$ cat src/rtl/alu_iter_exec_if.sv
// Valid/ready channels for alu_iter_exec: an operation request and a result response.
// master = issue/writeback side, slave = the execute unit.
interface alu_iter_exec_if #(
   parameter int WIDTH = 32
);
   logic             in_valid;
   logic             in_ready;
   logic [3:0]       alu_op;
   logic [WIDTH-1:0] a;
   logic [WIDTH-1:0] b;
   logic             out_valid;
   logic             out_ready;
   logic [WIDTH-1:0] result;
   logic             illegal;

   modport master (
      output in_valid, alu_op, a, b, out_ready,
      input  in_ready, out_valid, result, illegal
   );

   modport slave (
      input  in_valid, alu_op, a, b, out_ready,
      output in_ready, out_valid, result, illegal
   );
endinterface

$ cat src/rtl/alu_iter_exec.sv
// Execute-stage ALU: single-cycle ops, bit-serial shifts (one position per cycle).
// Define ALU_ITER_BARREL_EN to replace the serial shifter with a single-cycle barrel shifter.
`ifndef ALU_ADD
`define ALU_ADD    4'd0
`define ALU_SUB    4'd1
`define ALU_AND    4'd2
`define ALU_OR     4'd3
`define ALU_XOR    4'd4
`define ALU_SLT    4'd5
`define ALU_SLTU   4'd6
`define ALU_SLL    4'd7
`define ALU_SRL    4'd8
`define ALU_SRA    4'd9
`define ALU_COPY_A 4'd10
`define ALU_COPY_B 4'd11
`define ALU_XXX    4'd15
`endif

module alu_iter_exec #(
   parameter int WIDTH   = 32,
   parameter int SHAMT_W = 5
) (
   input logic         clk,
   input logic         rst,
   alu_iter_exec_if.slave bus
);
   typedef enum logic [1:0] {IDLE, SHIFT, DONE} state_t;

   state_t             state_q, state_d;
   logic [WIDTH-1:0]   result_q, result_d;
   logic               illegal_q, illegal_d;
   logic               accept;
   logic               is_shift;
   logic [WIDTH-1:0]   op_res;
   logic               op_ill;
   logic [SHAMT_W-1:0] shamt;

`ifndef ALU_ITER_BARREL_EN
   logic [WIDTH-1:0]   work_q, work_d;
   logic [SHAMT_W-1:0] count_q, count_d;
   logic [3:0]         sop_q, sop_d;
   logic [WIDTH-1:0]   shifted;
`endif

   assign shamt    = bus.b[SHAMT_W-1:0];
   assign accept   = bus.in_valid && bus.in_ready;
   assign is_shift = (bus.alu_op == `ALU_SLL) || (bus.alu_op == `ALU_SRL) ||
                     (bus.alu_op == `ALU_SRA);

   always_ff @(posedge clk or posedge rst) begin
      if (rst) begin
         state_q   <= IDLE;
         result_q  <= '0;
         illegal_q <= 1'b0;
`ifndef ALU_ITER_BARREL_EN
         work_q    <= '0;
         count_q   <= '0;
         sop_q     <= '0;
`endif
      end else begin
         state_q   <= state_d;
         result_q  <= result_d;
         illegal_q <= illegal_d;
`ifndef ALU_ITER_BARREL_EN
         work_q    <= work_d;
         count_q   <= count_d;
         sop_q     <= sop_d;
`endif
      end
   end

   // Single-cycle datapath; shift codes only resolve here in the barrel build.
   always_comb begin
      op_res = '0;
      op_ill = 1'b0;
      case (bus.alu_op)
         `ALU_ADD:    op_res = bus.a + bus.b;
         `ALU_SUB:    op_res = bus.a - bus.b;
         `ALU_AND:    op_res = bus.a & bus.b;
         `ALU_OR:     op_res = bus.a | bus.b;
         `ALU_XOR:    op_res = bus.a ^ bus.b;
         `ALU_SLT:    op_res = {{(WIDTH-1){1'b0}}, ($signed(bus.a) < $signed(bus.b))};
         `ALU_SLTU:   op_res = {{(WIDTH-1){1'b0}}, (bus.a < bus.b)};
         `ALU_COPY_A: op_res = bus.a;
         `ALU_COPY_B: op_res = bus.b;
`ifdef ALU_ITER_BARREL_EN
         `ALU_SLL:    op_res = bus.a << shamt;
         `ALU_SRL:    op_res = bus.a >> shamt;
         `ALU_SRA:    op_res = WIDTH'($signed(bus.a) >>> shamt);
`endif
         default:     op_ill = 1'b1;
      endcase
   end

`ifndef ALU_ITER_BARREL_EN
   always_comb begin
      if (sop_q == `ALU_SLL)      shifted = {work_q[WIDTH-2:0], 1'b0};
      else if (sop_q == `ALU_SRA) shifted = {work_q[WIDTH-1], work_q[WIDTH-1:1]};
      else                        shifted = {1'b0, work_q[WIDTH-1:1]};
   end
`endif

   always_comb begin
      state_d   = state_q;
      result_d  = result_q;
      illegal_d = illegal_q;
`ifndef ALU_ITER_BARREL_EN
      work_d    = work_q;
      count_d   = count_q;
      sop_d     = sop_q;
`endif
      case (state_q)
         IDLE, DONE: begin
            if (state_q == DONE && bus.out_ready) state_d = IDLE;
            if (accept) begin
`ifndef ALU_ITER_BARREL_EN
               if (is_shift) begin
                  work_d  = bus.a;
                  count_d = shamt;
                  sop_d   = bus.alu_op;
                  if (shamt == '0) begin
                     result_d  = bus.a;
                     illegal_d = 1'b0;
                     state_d   = DONE;
                  end else begin
                     state_d   = SHIFT;
                  end
               end else
`endif
               begin
                  result_d  = op_res;
                  illegal_d = op_ill;
                  state_d   = DONE;
               end
            end
         end
`ifndef ALU_ITER_BARREL_EN
         SHIFT: begin
            work_d  = shifted;
            count_d = count_q - 1'b1;
            if (count_q == SHAMT_W'(1)) begin
               result_d  = shifted;
               illegal_d = 1'b0;
               state_d   = DONE;
            end
         end
`endif
         default: state_d = IDLE;
      endcase
   end

   always_comb begin
      bus.in_ready  = 1'b0;
      bus.out_valid = 1'b0;
      case (state_q)
         IDLE:    bus.in_ready = 1'b1;
         DONE: begin
            bus.in_ready  = bus.out_ready;
            bus.out_valid = 1'b1;
         end
         default: ;
      endcase
   end

   assign bus.result  = result_q;
   assign bus.illegal = illegal_q;

   logic unused_is_shift;
   assign unused_is_shift = is_shift;
endmodule

$ cat src/flat_wrapper.sv
// flat-port wrapper written by rule: the top's interface ports become plain ports
module alu_iter_exec_flat 
#(
   parameter int WIDTH   = 32,
   parameter int SHAMT_W = 5
)
  (clk, rst, bus_in_valid, bus_alu_op, bus_a, bus_b, bus_out_ready, bus_in_ready, bus_out_valid, bus_result, bus_illegal);
  alu_iter_exec_if #(.WIDTH(WIDTH)) bus_i ();
  input logic clk;
  input logic rst;
  input wire logic [$bits(bus_i.in_valid)-1:0] bus_in_valid;
  input wire logic [$bits(bus_i.alu_op)-1:0] bus_alu_op;
  input wire logic [$bits(bus_i.a)-1:0] bus_a;
  input wire logic [$bits(bus_i.b)-1:0] bus_b;
  input wire logic [$bits(bus_i.out_ready)-1:0] bus_out_ready;
  output wire logic [$bits(bus_i.in_ready)-1:0] bus_in_ready;
  output wire logic [$bits(bus_i.out_valid)-1:0] bus_out_valid;
  output wire logic [$bits(bus_i.result)-1:0] bus_result;
  output wire logic [$bits(bus_i.illegal)-1:0] bus_illegal;
  assign bus_i.in_valid = bus_in_valid;
  assign bus_i.alu_op = bus_alu_op;
  assign bus_i.a = bus_a;
  assign bus_i.b = bus_b;
  assign bus_i.out_ready = bus_out_ready;
  assign bus_in_ready = bus_i.in_ready;
  assign bus_out_valid = bus_i.out_valid;
  assign bus_result = bus_i.result;
  assign bus_illegal = bus_i.illegal;
  alu_iter_exec #(.WIDTH(WIDTH), .SHAMT_W(SHAMT_W)) u_core (.clk(clk), .rst(rst), .bus(bus_i));
endmodule
$ cat config.mk
export PLATFORM = asap7
export DESIGN_NAME = alu_iter_exec_flat
export DESIGN_NICKNAME = d
export VERILOG_FILES = /design/src/rtl/alu_iter_exec_if.sv /design/src/rtl/alu_iter_exec.sv /design/src/flat_wrapper.sv
export SDC_FILE = /design/constraint.sdc
export NUM_CORES = 1
export LEC_CHECK = 0
export BUFFER_PORTS_ARGS = -buffer_cell BUFx4_ASAP7_75t_R
export CELL_PAD_IN_SITES_DETAIL_PLACEMENT = 0
export CELL_PAD_IN_SITES_GLOBAL_PLACEMENT = 1
export CORE_ASPECT_RATIO = 0.8
export CORE_UTILIZATION = 47
export CORNER = BC
export DETAILED_ROUTE_END_ITERATION = 16
export HOLD_SLACK_MARGIN = 8.0
export PLACE_DENSITY_LB_ADDON = 0.1
export SLEW_MARGIN = 20
export SYNTH_ARGS = -nofsm -noshare
export SYNTH_HDL_FRONTEND = slang
export SYNTH_SLANG_ARGS = --single-unit
$ cat constraint.sdc
# times in ps, capacitances in fF
create_clock -name clk -period 570 [get_ports clk]
set_clock_uncertainty 5 [all_clocks]
set_input_delay 28.5 -clock clk [delete_from_list [all_inputs] [get_ports clk]]
set_output_delay 28.5 -clock clk [all_outputs]
set_load 1 [all_outputs]
==> results_dict.tcl, run 1 <==
set metrics [dict create \
    ys_warn_count 1 \
    fin_crit_sh_pct 65.0 \
    crit_path_cell_trace "BUFx4 -> NAND2x1 -> NOR2x1 -> AO21x1 -> AOI21x1 -> AOI21x1 -> BUFx3 -> OR3x1 -> OAI21x1" \
    grt_pass1_wl_mm 6.95 \
    synthDistinctLibCells 52 \
    htree_levels 3 \
    crit_fanout 46 \
    layout.nets 1517 \
    dr.pass1.iters 5 \
    p_total_w 0.00138 \
    seq_area_frac_synth_pct 17.6 \
    yosys-top-cells-area "DFFASRHQNx1 18%, AO21x1 8.8%, AND2x2 6.3%, XNOR2x2 5.9%, AOI21x1 5.4%" \
    fin_crit_ps 370 \
    clk_pin_slew_ps 19 \
    cts_buffers 9 \
    cts_tree "done" \
    hold_viol_final 0 \
    yosys.area.top_type "DFFASRHQNx1" \
    syn_to_final_growth_pct 6.37 \
    cts_root_buffer "BUFx4" \
    p_leak_nw 102 \
    die_w_um 22.9 \
    synth_cells 1361 \
    grt_max_degree 60 \
    routedWlPerCell_um 3.03 \
    cts.sinks 76 \
    fp-row-count 61 \
    slew_headroom_pct 29.9 \
    end_kind "flop" \
    core-area_um2 342 \
    rsz0062_at_grt "false" \
    worstSkewPairLatency_ps 49 \
    dp_cells 1548 \
    synthTopCellsByCount "165 x AO21x1, 117 x AND2x2, 113 x INVx1" \
    peakVddDrop_mv 3.20 \
    vias_per_cell 8.90 \
    avgSynthCellArea_um2 0.120 \
    die-area_um2 427 \
    ys.flop_type "DFFASRHQNx1" \
    die-height_um 18.7 \
    critical_path.most_common_cell "AOI21x1" \
    synth_most_common_cell "AO21x1" \
    crit_arrival_ps 398 \
    outcome "completed" \
    synth-seq-cells 76 \
    worst_pin_slew_ps 224 \
    yosysTopAreaCellShare_pct 17.6 \
    worstSetupStartpointType "input port" \
    critPathMaxStageDelay_ps 62 \
    drtAntennaViolNets 0 \
    power_density_nw_per_um2 7930 \
    io_buffers 106 \
    fmaxAchievable_ghz 2.70 \
    globalRouteOverflowTotal 0 \
    gp_congestion 0.628 \
    async_flop_share_pct 100 \
    grt_use_total_pct 13.0 \
    drc 0 \
    drive_above_1_share_pct 38.3 \
    start_util_pct 47.7 \
    post-cts-setup-buffer-count 0 \
    netlist_area_um2 163 \
    grt_pass1_vias 11800 \
    path_class "in -> reg" \
    fin_tns_setup_ps 0 \
    drtIter0Drc 452 \
    dp_hpwl_mm 3.59 \
    stdcell_count 1569 \
    cp.required_ps 598 \
    setup_violations 0 \
    vias 14000 \
    clockBufferDepth 2 \
    ioPinCount 107 \
    slowest_stage "AOI21x1" \
    final_max_slew_viol_count 0 \
    maxCapViolations 0 \
    totalWireLength_mm 4.76 \
    n_antenna_cell 0 \
    hp-class "in -> reg" \
]
[metrics by stage]
step | instance area, um^2 | worst slack, ps | util [%] | hold WS, ps
finish | 174 | 200 | 50.8 | 11.0
global route | 174 | 195 | 50.8 | 8.48
CTS | 174 | 226 | 50.8 | 8.55
detailed placement | 172 | 175 | 50.2 | 33.2
global placement | 172 | 178 | 50.2 | 33.5
floorplan | 167 | 207 | - | 30.3
[cell type report]
class / instances / area, um^2
clock buffers: 13 / 1.53
clock inverters: 3 / 0.219
tie cells: 76 / 3.32
repair buffers: 119 / 11.9
well taps: 122 / 3.56
flip-flops and latches: 76 / 28.8
multi-input cells: 1047 / 120
inverters: 113 / 4.96
fillers: 1976 / 169
[kinds of logic after synthesis]
family,Yosys count,synth area share (%)
compound gates,562,40.7
xor+xnor,95,9.37
fa+ha+maj,40,3.34
buf+inv,237,9.19
flops,76,17.6
other cells,1,0.0268
simple gates,350,19.8
[flip-flops by register name, indices dropped and copies added, names as in the netlist]
| register | count |
|---|---|
| u_core.bus.result | 32 |
| u_core.work_q | 32 |
| u_core.count_q | 5 |
| u_core.sop_q | 4 |
| u_core.state_q | 2 |
| u_core.bus.illegal | 1 |
[path summary, 6_finish.rpt]
check | startpoint | endpoint | slack (ps) | depth (start not counted)
worst max-delay path | bus_alu_op[1] | u_core.bus.result[7]$_DFFE_PP0P_ | 200 | 9
worst min-delay path | bus_b[3] | u_core.count_q[3]$_DFFE_PP0P_ | 11 | 3
worst max register to register | u_core.state_q[1]$_DFFE_PP0P_ | u_core.bus.result[28]$_DFFE_PP0P_ | 259 | 6
worst min register to register | u_core.bus.result[1]$_DFFE_PP0P_ | u_core.bus.result[1]$_DFFE_PP0P_ | 34 | 1
max in group asynchronous | rst | u_core.work_q[5]$_DFFE_PP0P_ | 443 | 5
min in group asynchronous | rst | u_core.bus.result[24]$_DFFE_PP0P_ | 14 | 4
[where the power goes]
part	switching [W]	internal (W)
clock	0.0000725	0.0000683
combinational	0.000399	0.000421
sequential	0.0000836	0.000334
[worst max-delay path: cells and delay by family]
kind | cells | cell delay, ps
buffers and inverters | 2 | 69
AO/OA/AOI/OAI | 4 | 159
AND/OR/NAND/NOR | 3 | 95
[timing repair]
item	in CTS	in global routing
resized for setup	0	0
hold buffers	5	0
endpoints found under the hold margin	19	0
[layer usage]
metal,vias to the layer above,wire length (um),track usage [%],part of all wire [%]
M1,4990,-,-,-
M2,7905,1960,33.4,41
M3,978,2260,25.6,48
M4,90,440,2.58,9.3
M5,0,92,1.71,1.9
M6,0,0,0,0
M7,-,0,0,0
[placed cells by master (no fill, tap or decap), types with 3 or more instances in the layout]
cell type / netlist / layout
OR3x2: 3 / 3
AOI221x1: 4 / 4
BUFx4: 1 / 115
NOR2x1: 30 / 30
AO221x1: 39 / 39
AO222x2: 12 / 12
NOR3x1: 4 / 4
AOI211x1: 10 / 10
OAI22x1: 22 / 22
AO21x1: 165 / 165
OR3x1: 22 / 22
BUFx2: 96 / 7
AO22x1: 15 / 15
XNOR2x2: 60 / 60
BUFx3: 17 / 8
NAND3x1: 6 / 6
OA21x2: 70 / 70
INVx1: 113 / 112
INVx3: 0 / 3
TIEHIx1: 1 / 76
XOR2x2: 29 / 29
AND4x1: 22 / 22
MAJx2: 37 / 37
AO32x1: 33 / 33
FAx1: 3 / 3
OR2x2: 18 / 18
XNOR2x1: 6 / 6
AND3x1: 43 / 43
AND4x2: 5 / 5
OAI21x1: 53 / 53
AOI21x1: 75 / 75
OA22x2: 4 / 4
DFFASRHQNx1: 76 / 76
OA31x2: 3 / 3
OR5x1: 5 / 5
NAND2x1: 61 / 61
OA211x2: 30 / 30
OR4x1: 9 / 9
AND2x2: 117 / 117
AO31x2: 21 / 21
Power figures use the tool's default switching activity.
==> inputs of run 2 (changes only) <==
clock period = 380 ps   (was 570 ps; I/O delays follow)
==> run 2 against run 1 <==
Effect of this change: global-route usage increased by 0.39 points; via count up 0.87%; hold slack better by 0.86 ps; clock-buffer cell count is 1 higher; power up 52%; combinational power is 51% higher; design area grew 2.2%; worst setup slack got worse by 140 ps; critical path depth rose by 8.
==> results_dict.tcl, run 2 (synthesized netlist as in run 1, its figures left out) <==
set metrics [dict create \
    rsz0062_at_grt "false" \
    drive_above_1_share_pct 40.0 \
    layout.cells.most_common "AO21x1" \
    totalWireLength_mm 4.86 \
    globalRouteOverflowTotal 0 \
    post-cts-setup-buffer-count 0 \
    grt_pass1_vias 12100 \
    cts_root_buffer "BUFx4" \
    cp.required_ps 420 \
    cts_buffers 9 \
    crit_arrival_ps 364 \
    start_util_pct 47.7 \
    setup_violations 0 \
    vias_per_cell 8.75 \
    fin_tns_setup_ps 0 \
    hold_viol_final 0 \
    p_leak_nw 105 \
    fin_crit_ps 325 \
    worst_pin_slew_ps 221 \
    stdcell_count 1610 \
    cts_tree "done" \
    grt_max_degree 56 \
    layout.nets 1558 \
    slew_headroom_pct 31.0 \
    die_w_um 22.9 \
    maxCapViolations 0 \
    outcome "completed" \
    worstSetupStartpointType "input port" \
    core-area_um2 342 \
    r2r-start "u_core.state_q[1]$_DFFE_PP0P_" \
    dr.pass1.iters 4 \
    crit_fanout 5 \
    drc 0 \
    peakVddDrop_mv 4.74 \
    dp_slack_ps 13.5 \
    fp-row-count 61 \
    cts_resized 0 \
    die-height_um 18.7 \
    power_density_nw_per_um2 11800 \
    hp-class "in -> reg" \
    final_max_slew_viol_count 0 \
    fmaxAchievable_ghz 3.08 \
    dp_hpwl_mm 3.77 \
    io_buffers 106 \
    hp-start "bus_a[22]" \
    vias 14100 \
    fin_crit_sh_pct 85.4 \
    drtAntennaViolNets 0 \
    grt_pass1_wl_mm 7.15 \
    post-route-util_pct 51.9 \
    cts.sinks 76 \
    fin_ws_ps 55.3 \
    critical_path.startpoint "bus_a[0]" \
    whs_ps 11.9 \
    end_kind "flop" \
    clockBufferDepth 2 \
    path_class "in -> reg" \
    clk_pin_slew_ps 18 \
    htree_levels 3 \
    syn_to_final_growth_pct 8.75 \
    grt_use_total_pct 13.4 \
    routedWlPerCell_um 3.02 \
    ioPinCount 107 \
    n_fill_cell 1959 \
    die-area_um2 427 \
    drtIter0Drc 481 \
    worstSkewPairLatency_ps 49 \
    n_antenna_cell 0 \
    layout_common_cells "165 x AO21x1, 117 x AND2x2, 115 x BUFx4, 112 x INVx1" \
    dp_cells 1572 \
    gp_congestion 0.630 \
]
## run 2: cell types whose count changed in the layout (fill, tap and decap cells not counted)
cell / before / now
BUFx3: 8 / 27
BUFx2: 7 / 22
BUFx6f: 0 / 5
BUFx8: 0 / 4
INVx3: 3 / 1
BUFx12: 2 / 1
INVx4: 0 / 1
## run 2: area by class of cell
cell class | instances | area [um^2] | area share, %
clock buffer | 14 | 1.85 | 1.04
clock inverter | 2 | 0.160 | 0.0902
sequential | 76 | 28.8 | 16.2
inverter | 113 | 4.96 | 2.79
tap | 122 | 3.56 | 2.00
tie | 76 | 3.32 | 1.87
multi-input combinational | 1047 | 120 | 67.3
timing repair buffer | 160 | 15.5 | 8.73
## run 2: worst max-delay path: stages
cell and delay (ps):
BUFx2 10, BUFx4 19, INVx1 13, AO222x2 34
AO31x2 17, AO21x1 17, OA21x2 23, OA21x2 23
OA21x2 19, MAJx2 20, MAJx2 21, FAx1 28
AND3x1 16, OA211x2 21, OR3x1 20, AO221x1 21
AO22x1 19
## run 2: what timing repair did
action / 4_1_cts / 5_1_grt
hold buffers: 22 / 0
hold endpoints to repair: 20 / 0
setup endpoints to repair: 0 / 0
## run 2: routing by layer
metal  share of wire [%]  GRT usage (%)  vias to the layer above  wire, um
M7                     0              0                        -         0
M5                   2.4           2.12                        0       115
M6                     0              0                        0         0
M1                     -              -                     5072         -
M4                   9.5           3.06                      105       463
M3                    48           27.1                      900      2350
M2                    40           32.9                     8008      1930
## run 2: power by group
part,total [W],switching (W),internal [W]
logic,0.00124,0.000601,0.000639
registers,0.000624,0.000122,0.000501
clock network,0.000236,0.000112,0.000124
## run 2: final timing paths
kind	to	slack, ps	cells past startpoint
worst max register to register	u_core.count_q[1]$_DFFE_PP0P_	107	7
min in group asynchronous	u_core.bus.result[27]$_DFFE_PP0P_	14	3
worst min register to register	u_core.bus.result[1]$_DFFE_PP0P_	33	1
worst max-delay path	u_core.bus.result[31]$_DFFE_PP0P_	55	17
worst min-delay path	u_core.work_q[22]$_DFFE_PP0P_	12	4
max in group asynchronous	u_core.bus.result[29]$_DFFE_PP0P_	277	4
## run 2: per-stage QoR
step | power, W | area, um^2
2_1_floorplan | 0.00161 | 167
3_3_place_gp | 0.00185 | 174
3_5_place_dp | 0.00186 | 174
4_1_cts | 0.00210 | 178
5_1_grt | 0.00217 | 178
6_report | 0.00210 | 178
==> inputs of run 3 (changes only) <==
CORE_UTILIZATION = 44   (was 47)
clock period = 285 ps   (was 380 ps; I/O delays follow)
==> run 3 against run 2 <==
Effect of this change: the run now ends with setup timing unresolved; design area is 9.6% higher; hold slack improved by 0.42 ps; critical path depth shrank 1; combinational power up 42%; global-route usage fell by 0.57 points; die area is 6.2% higher; non-clock buffer count up 179; register-to-register slack got worse by 76 ps; worst setup slack lost 58 ps; sequential share of layout area shrank 1.4 points; first-iteration DRC count fell by 4.0%; critical path type unchanged; critical endpoint unchanged.
==> results_dict.tcl, run 3 (synthesized netlist as in run 1, its figures left out) <==
set metrics [dict create \
    crit_path_cell_trace "BUFx12f -> INVx5 -> AO222x2 -> AO31x2 -> AO21x2 -> OA21x2 -> OA21x2 -> OA21x2 -> MAJx2 -> MAJx2 -> FAx1 -> AND3x1 -> OA211x2 -> OR3x1 -> AO221x1 -> AO22x1" \
    path_class "in -> reg" \
    post-route-util_pct 53.3 \
    cp.required_ps 318 \
    cp_top_family "compound AO/OA/AOI/OAI gates" \
    critPathMaxStageDelay_ps 33 \
    htree_levels 3 \
    dr_wl_m4_um 465 \
    end_kind "flop" \
    syn_to_final_growth_pct 19.2 \
    grt_max_degree 50 \
    cts_root_buffer "BUFx8" \
    die-height_um 19.2 \
    r2r_slack_ps 31 \
    drc 0 \
    globalRouteOverflowTotal 0 \
    n_fill_cell 2172 \
    cts.sinks 76 \
    outcome "finished with violations" \
    crit_fanout 4 \
    r2r-start "u_core.sop_q[3]$_DFFE_PP0P_" \
    setup_violations 1 \
    cp-endpoint "u_core.bus.result[31]$_DFFE_PP0P_" \
    hp-class "in -> reg" \
    slowest_stage "AO222x2" \
    slew_headroom_pct 68.9 \
    power_density_nw_per_um2 15200 \
    die_w_um 23.6 \
    vias_per_cell 8.28 \
    cp.depth 16 \
    cts_buffers 9 \
    grt_pass1_wl_mm 7.28 \
    final_max_slew_viol_count 0 \
    critical_path.most_common_cell "OA21x2" \
    power.internal_w 0.00181 \
    grt_pass1_vias 12700 \
    critical_path.startpoint "bus_a[2]" \
    routedWlPerCell_um 2.75 \
    gp_congestion 0.607 \
    drtAntennaViolNets 0 \
    fmaxAchievable_ghz 3.47 \
    start_util_pct 44.7 \
    wl_m2_mm 2.01 \
    multi_input_area_um2 120 \
    layout.cells.most_common "BUFx3" \
    ioPinCount 107 \
    fin_ws_ps -2.97 \
    crit_buf_inv 2 \
    n_antenna_cell 0 \
    dp_hpwl_mm 3.98 \
    layout.nets 1737 \
    stdcell_count 1793 \
    p_sw_w 0.00114 \
    fp-row-count 63 \
    fin_crit_ps 288 \
    layout_common_cells "218 x BUFx3, 164 x AO21x1, 115 x AND2x2, 108 x INVx1, 100 x BUFx4" \
    p_sw_share_pct 38.6 \
    fin_crit_sh_pct 101 \
    dr.pass1.iters 4 \
    violations "setup timing" \
    cts_tree "done" \
    clockBufferDepth 2 \
    worstSetupStartpointType "input port" \
    worst_pin_slew_ps 99.4 \
    p_leak_nw 119 \
    r2r_cells 9 \
    clk_pin_slew_ps 12 \
    crit_arrival_ps 321 \
    worstSkewPairLatency_ps 43 \
    reg2reg_to "u_core.bus.result[7]$_DFFE_PP0P_" \
    drive_above_1_share_pct 46.8 \
    die-area_um2 453 \
    seqCellArea_um2 28.8 \
    vias 14800 \
    peakVddDrop_mv 7.31 \
    pwr-share-comb_pct 59.4 \
    hold_viol_final 0 \
    maxCapViolations 0 \
    grt_use_total_pct 12.9 \
    sequentialPowerShare_pct 28.3 \
    dp_cells 1769 \
    io_buffers 106 \
    totalWireLength_mm 4.94 \
    rsz0062_at_grt "true" \
    wl_m3_mm 2.36 \
    core-area_um2 366 \
    power_frac_clock_pct 12.3 \
    drtIter0Drc 462 \
]
-- run 3: cell count changes in the layout (fill, tap and decap cells not counted), sizes merged --
| cell | before | now |
|---|---|---|
| BUF | 174 | 352 |
| INV | 115 | 116 |
-- run 3: tightest hold or removal path, cell delays in order --
cell and delay (ps):
BUFx2 10, BUFx4 16, BUFx2 12, INVx1 4, AO21x1 14
-- run 3: worst min-delay path by stage --
stage	slack, ps	to	start	depth (start not counted)
2_1_floorplan	16	u_core.state_q[1]$_DFFE_PP0P_	bus_out_ready	2
3_3_place_gp	33	u_core.bus.result[1]$_DFFE_PP0P_	u_core.bus.result[1]$_DFFE_PP0P_	1
3_5_place_dp	34	u_core.bus.result[1]$_DFFE_PP0P_	u_core.bus.result[1]$_DFFE_PP0P_	1
4_1_cts	10	u_core.state_q[1]$_DFFE_PP0P_	bus_out_ready	5
5_1_grt	12	u_core.state_q[1]$_DFFE_PP0P_	bus_out_ready	5
6_report	12	u_core.state_q[1]$_DFFE_PP0P_	bus_out_ready	5
-- run 3: repair_timing --
| item | 4_1_cts | 5_1_grt |
|---|---|---|
| pin swaps | 13 | 0 |
| hold buffers | 7 | 0 |
| gates resized for setup | 12 | 0 |
| setup buffers | 1 | 0 |
| hold endpoints to repair | 32 | 0 |
| setup endpoints to repair | 1 | 1 |
-- run 3: cell type report --
type,instances,share of cell area (%)
Tie cell,76,1.71
Multi-Input combinational cell,1047,61.5
Tap cell,126,1.88
Inverter,113,2.60
Timing Repair Buffer,339,16.3
Clock buffer,13,1.14
Sequential cell,76,14.8
Clock inverter,3,0.112
-- run 3: through the flow --
stage,setup slack [ps],total power (W),hold WS (ps),TNS (ps),area [um^2]
detailed placement,-55.2,0.00259,33.6,-448,191
global route,-8.45,0.00305,12.3,-8.45,195
global placement,-53.3,0.00258,33.3,-426,191
floorplan,-50.9,0.00215,16.1,-87.3,167
finish,-2.97,0.00296,12.3,-2.97,195
CTS,0.264,0.00295,10.1,0,195
-- run 3: power groups by stage --
stage / sequential, W / clock [W] / combinational, W
CTS: 0.000832 / 0.000366 / 0.00176
finish: 0.000835 / 0.000363 / 0.00176
detailed placement: 0.000842 / 0 / 0.00175
floorplan: 0.000816 / 0 / 0.00133
global placement: 0.000840 / 0 / 0.00174
global route: 0.000846 / 0.000377 / 0.00182
-- run 3: routing by layer --
layer	part of all wire, %	track usage, %
M7	0	0
M5	2.0	1.89
M6	0	0
M3	48	25.6
M4	9.4	2.39
M2	41	32.5
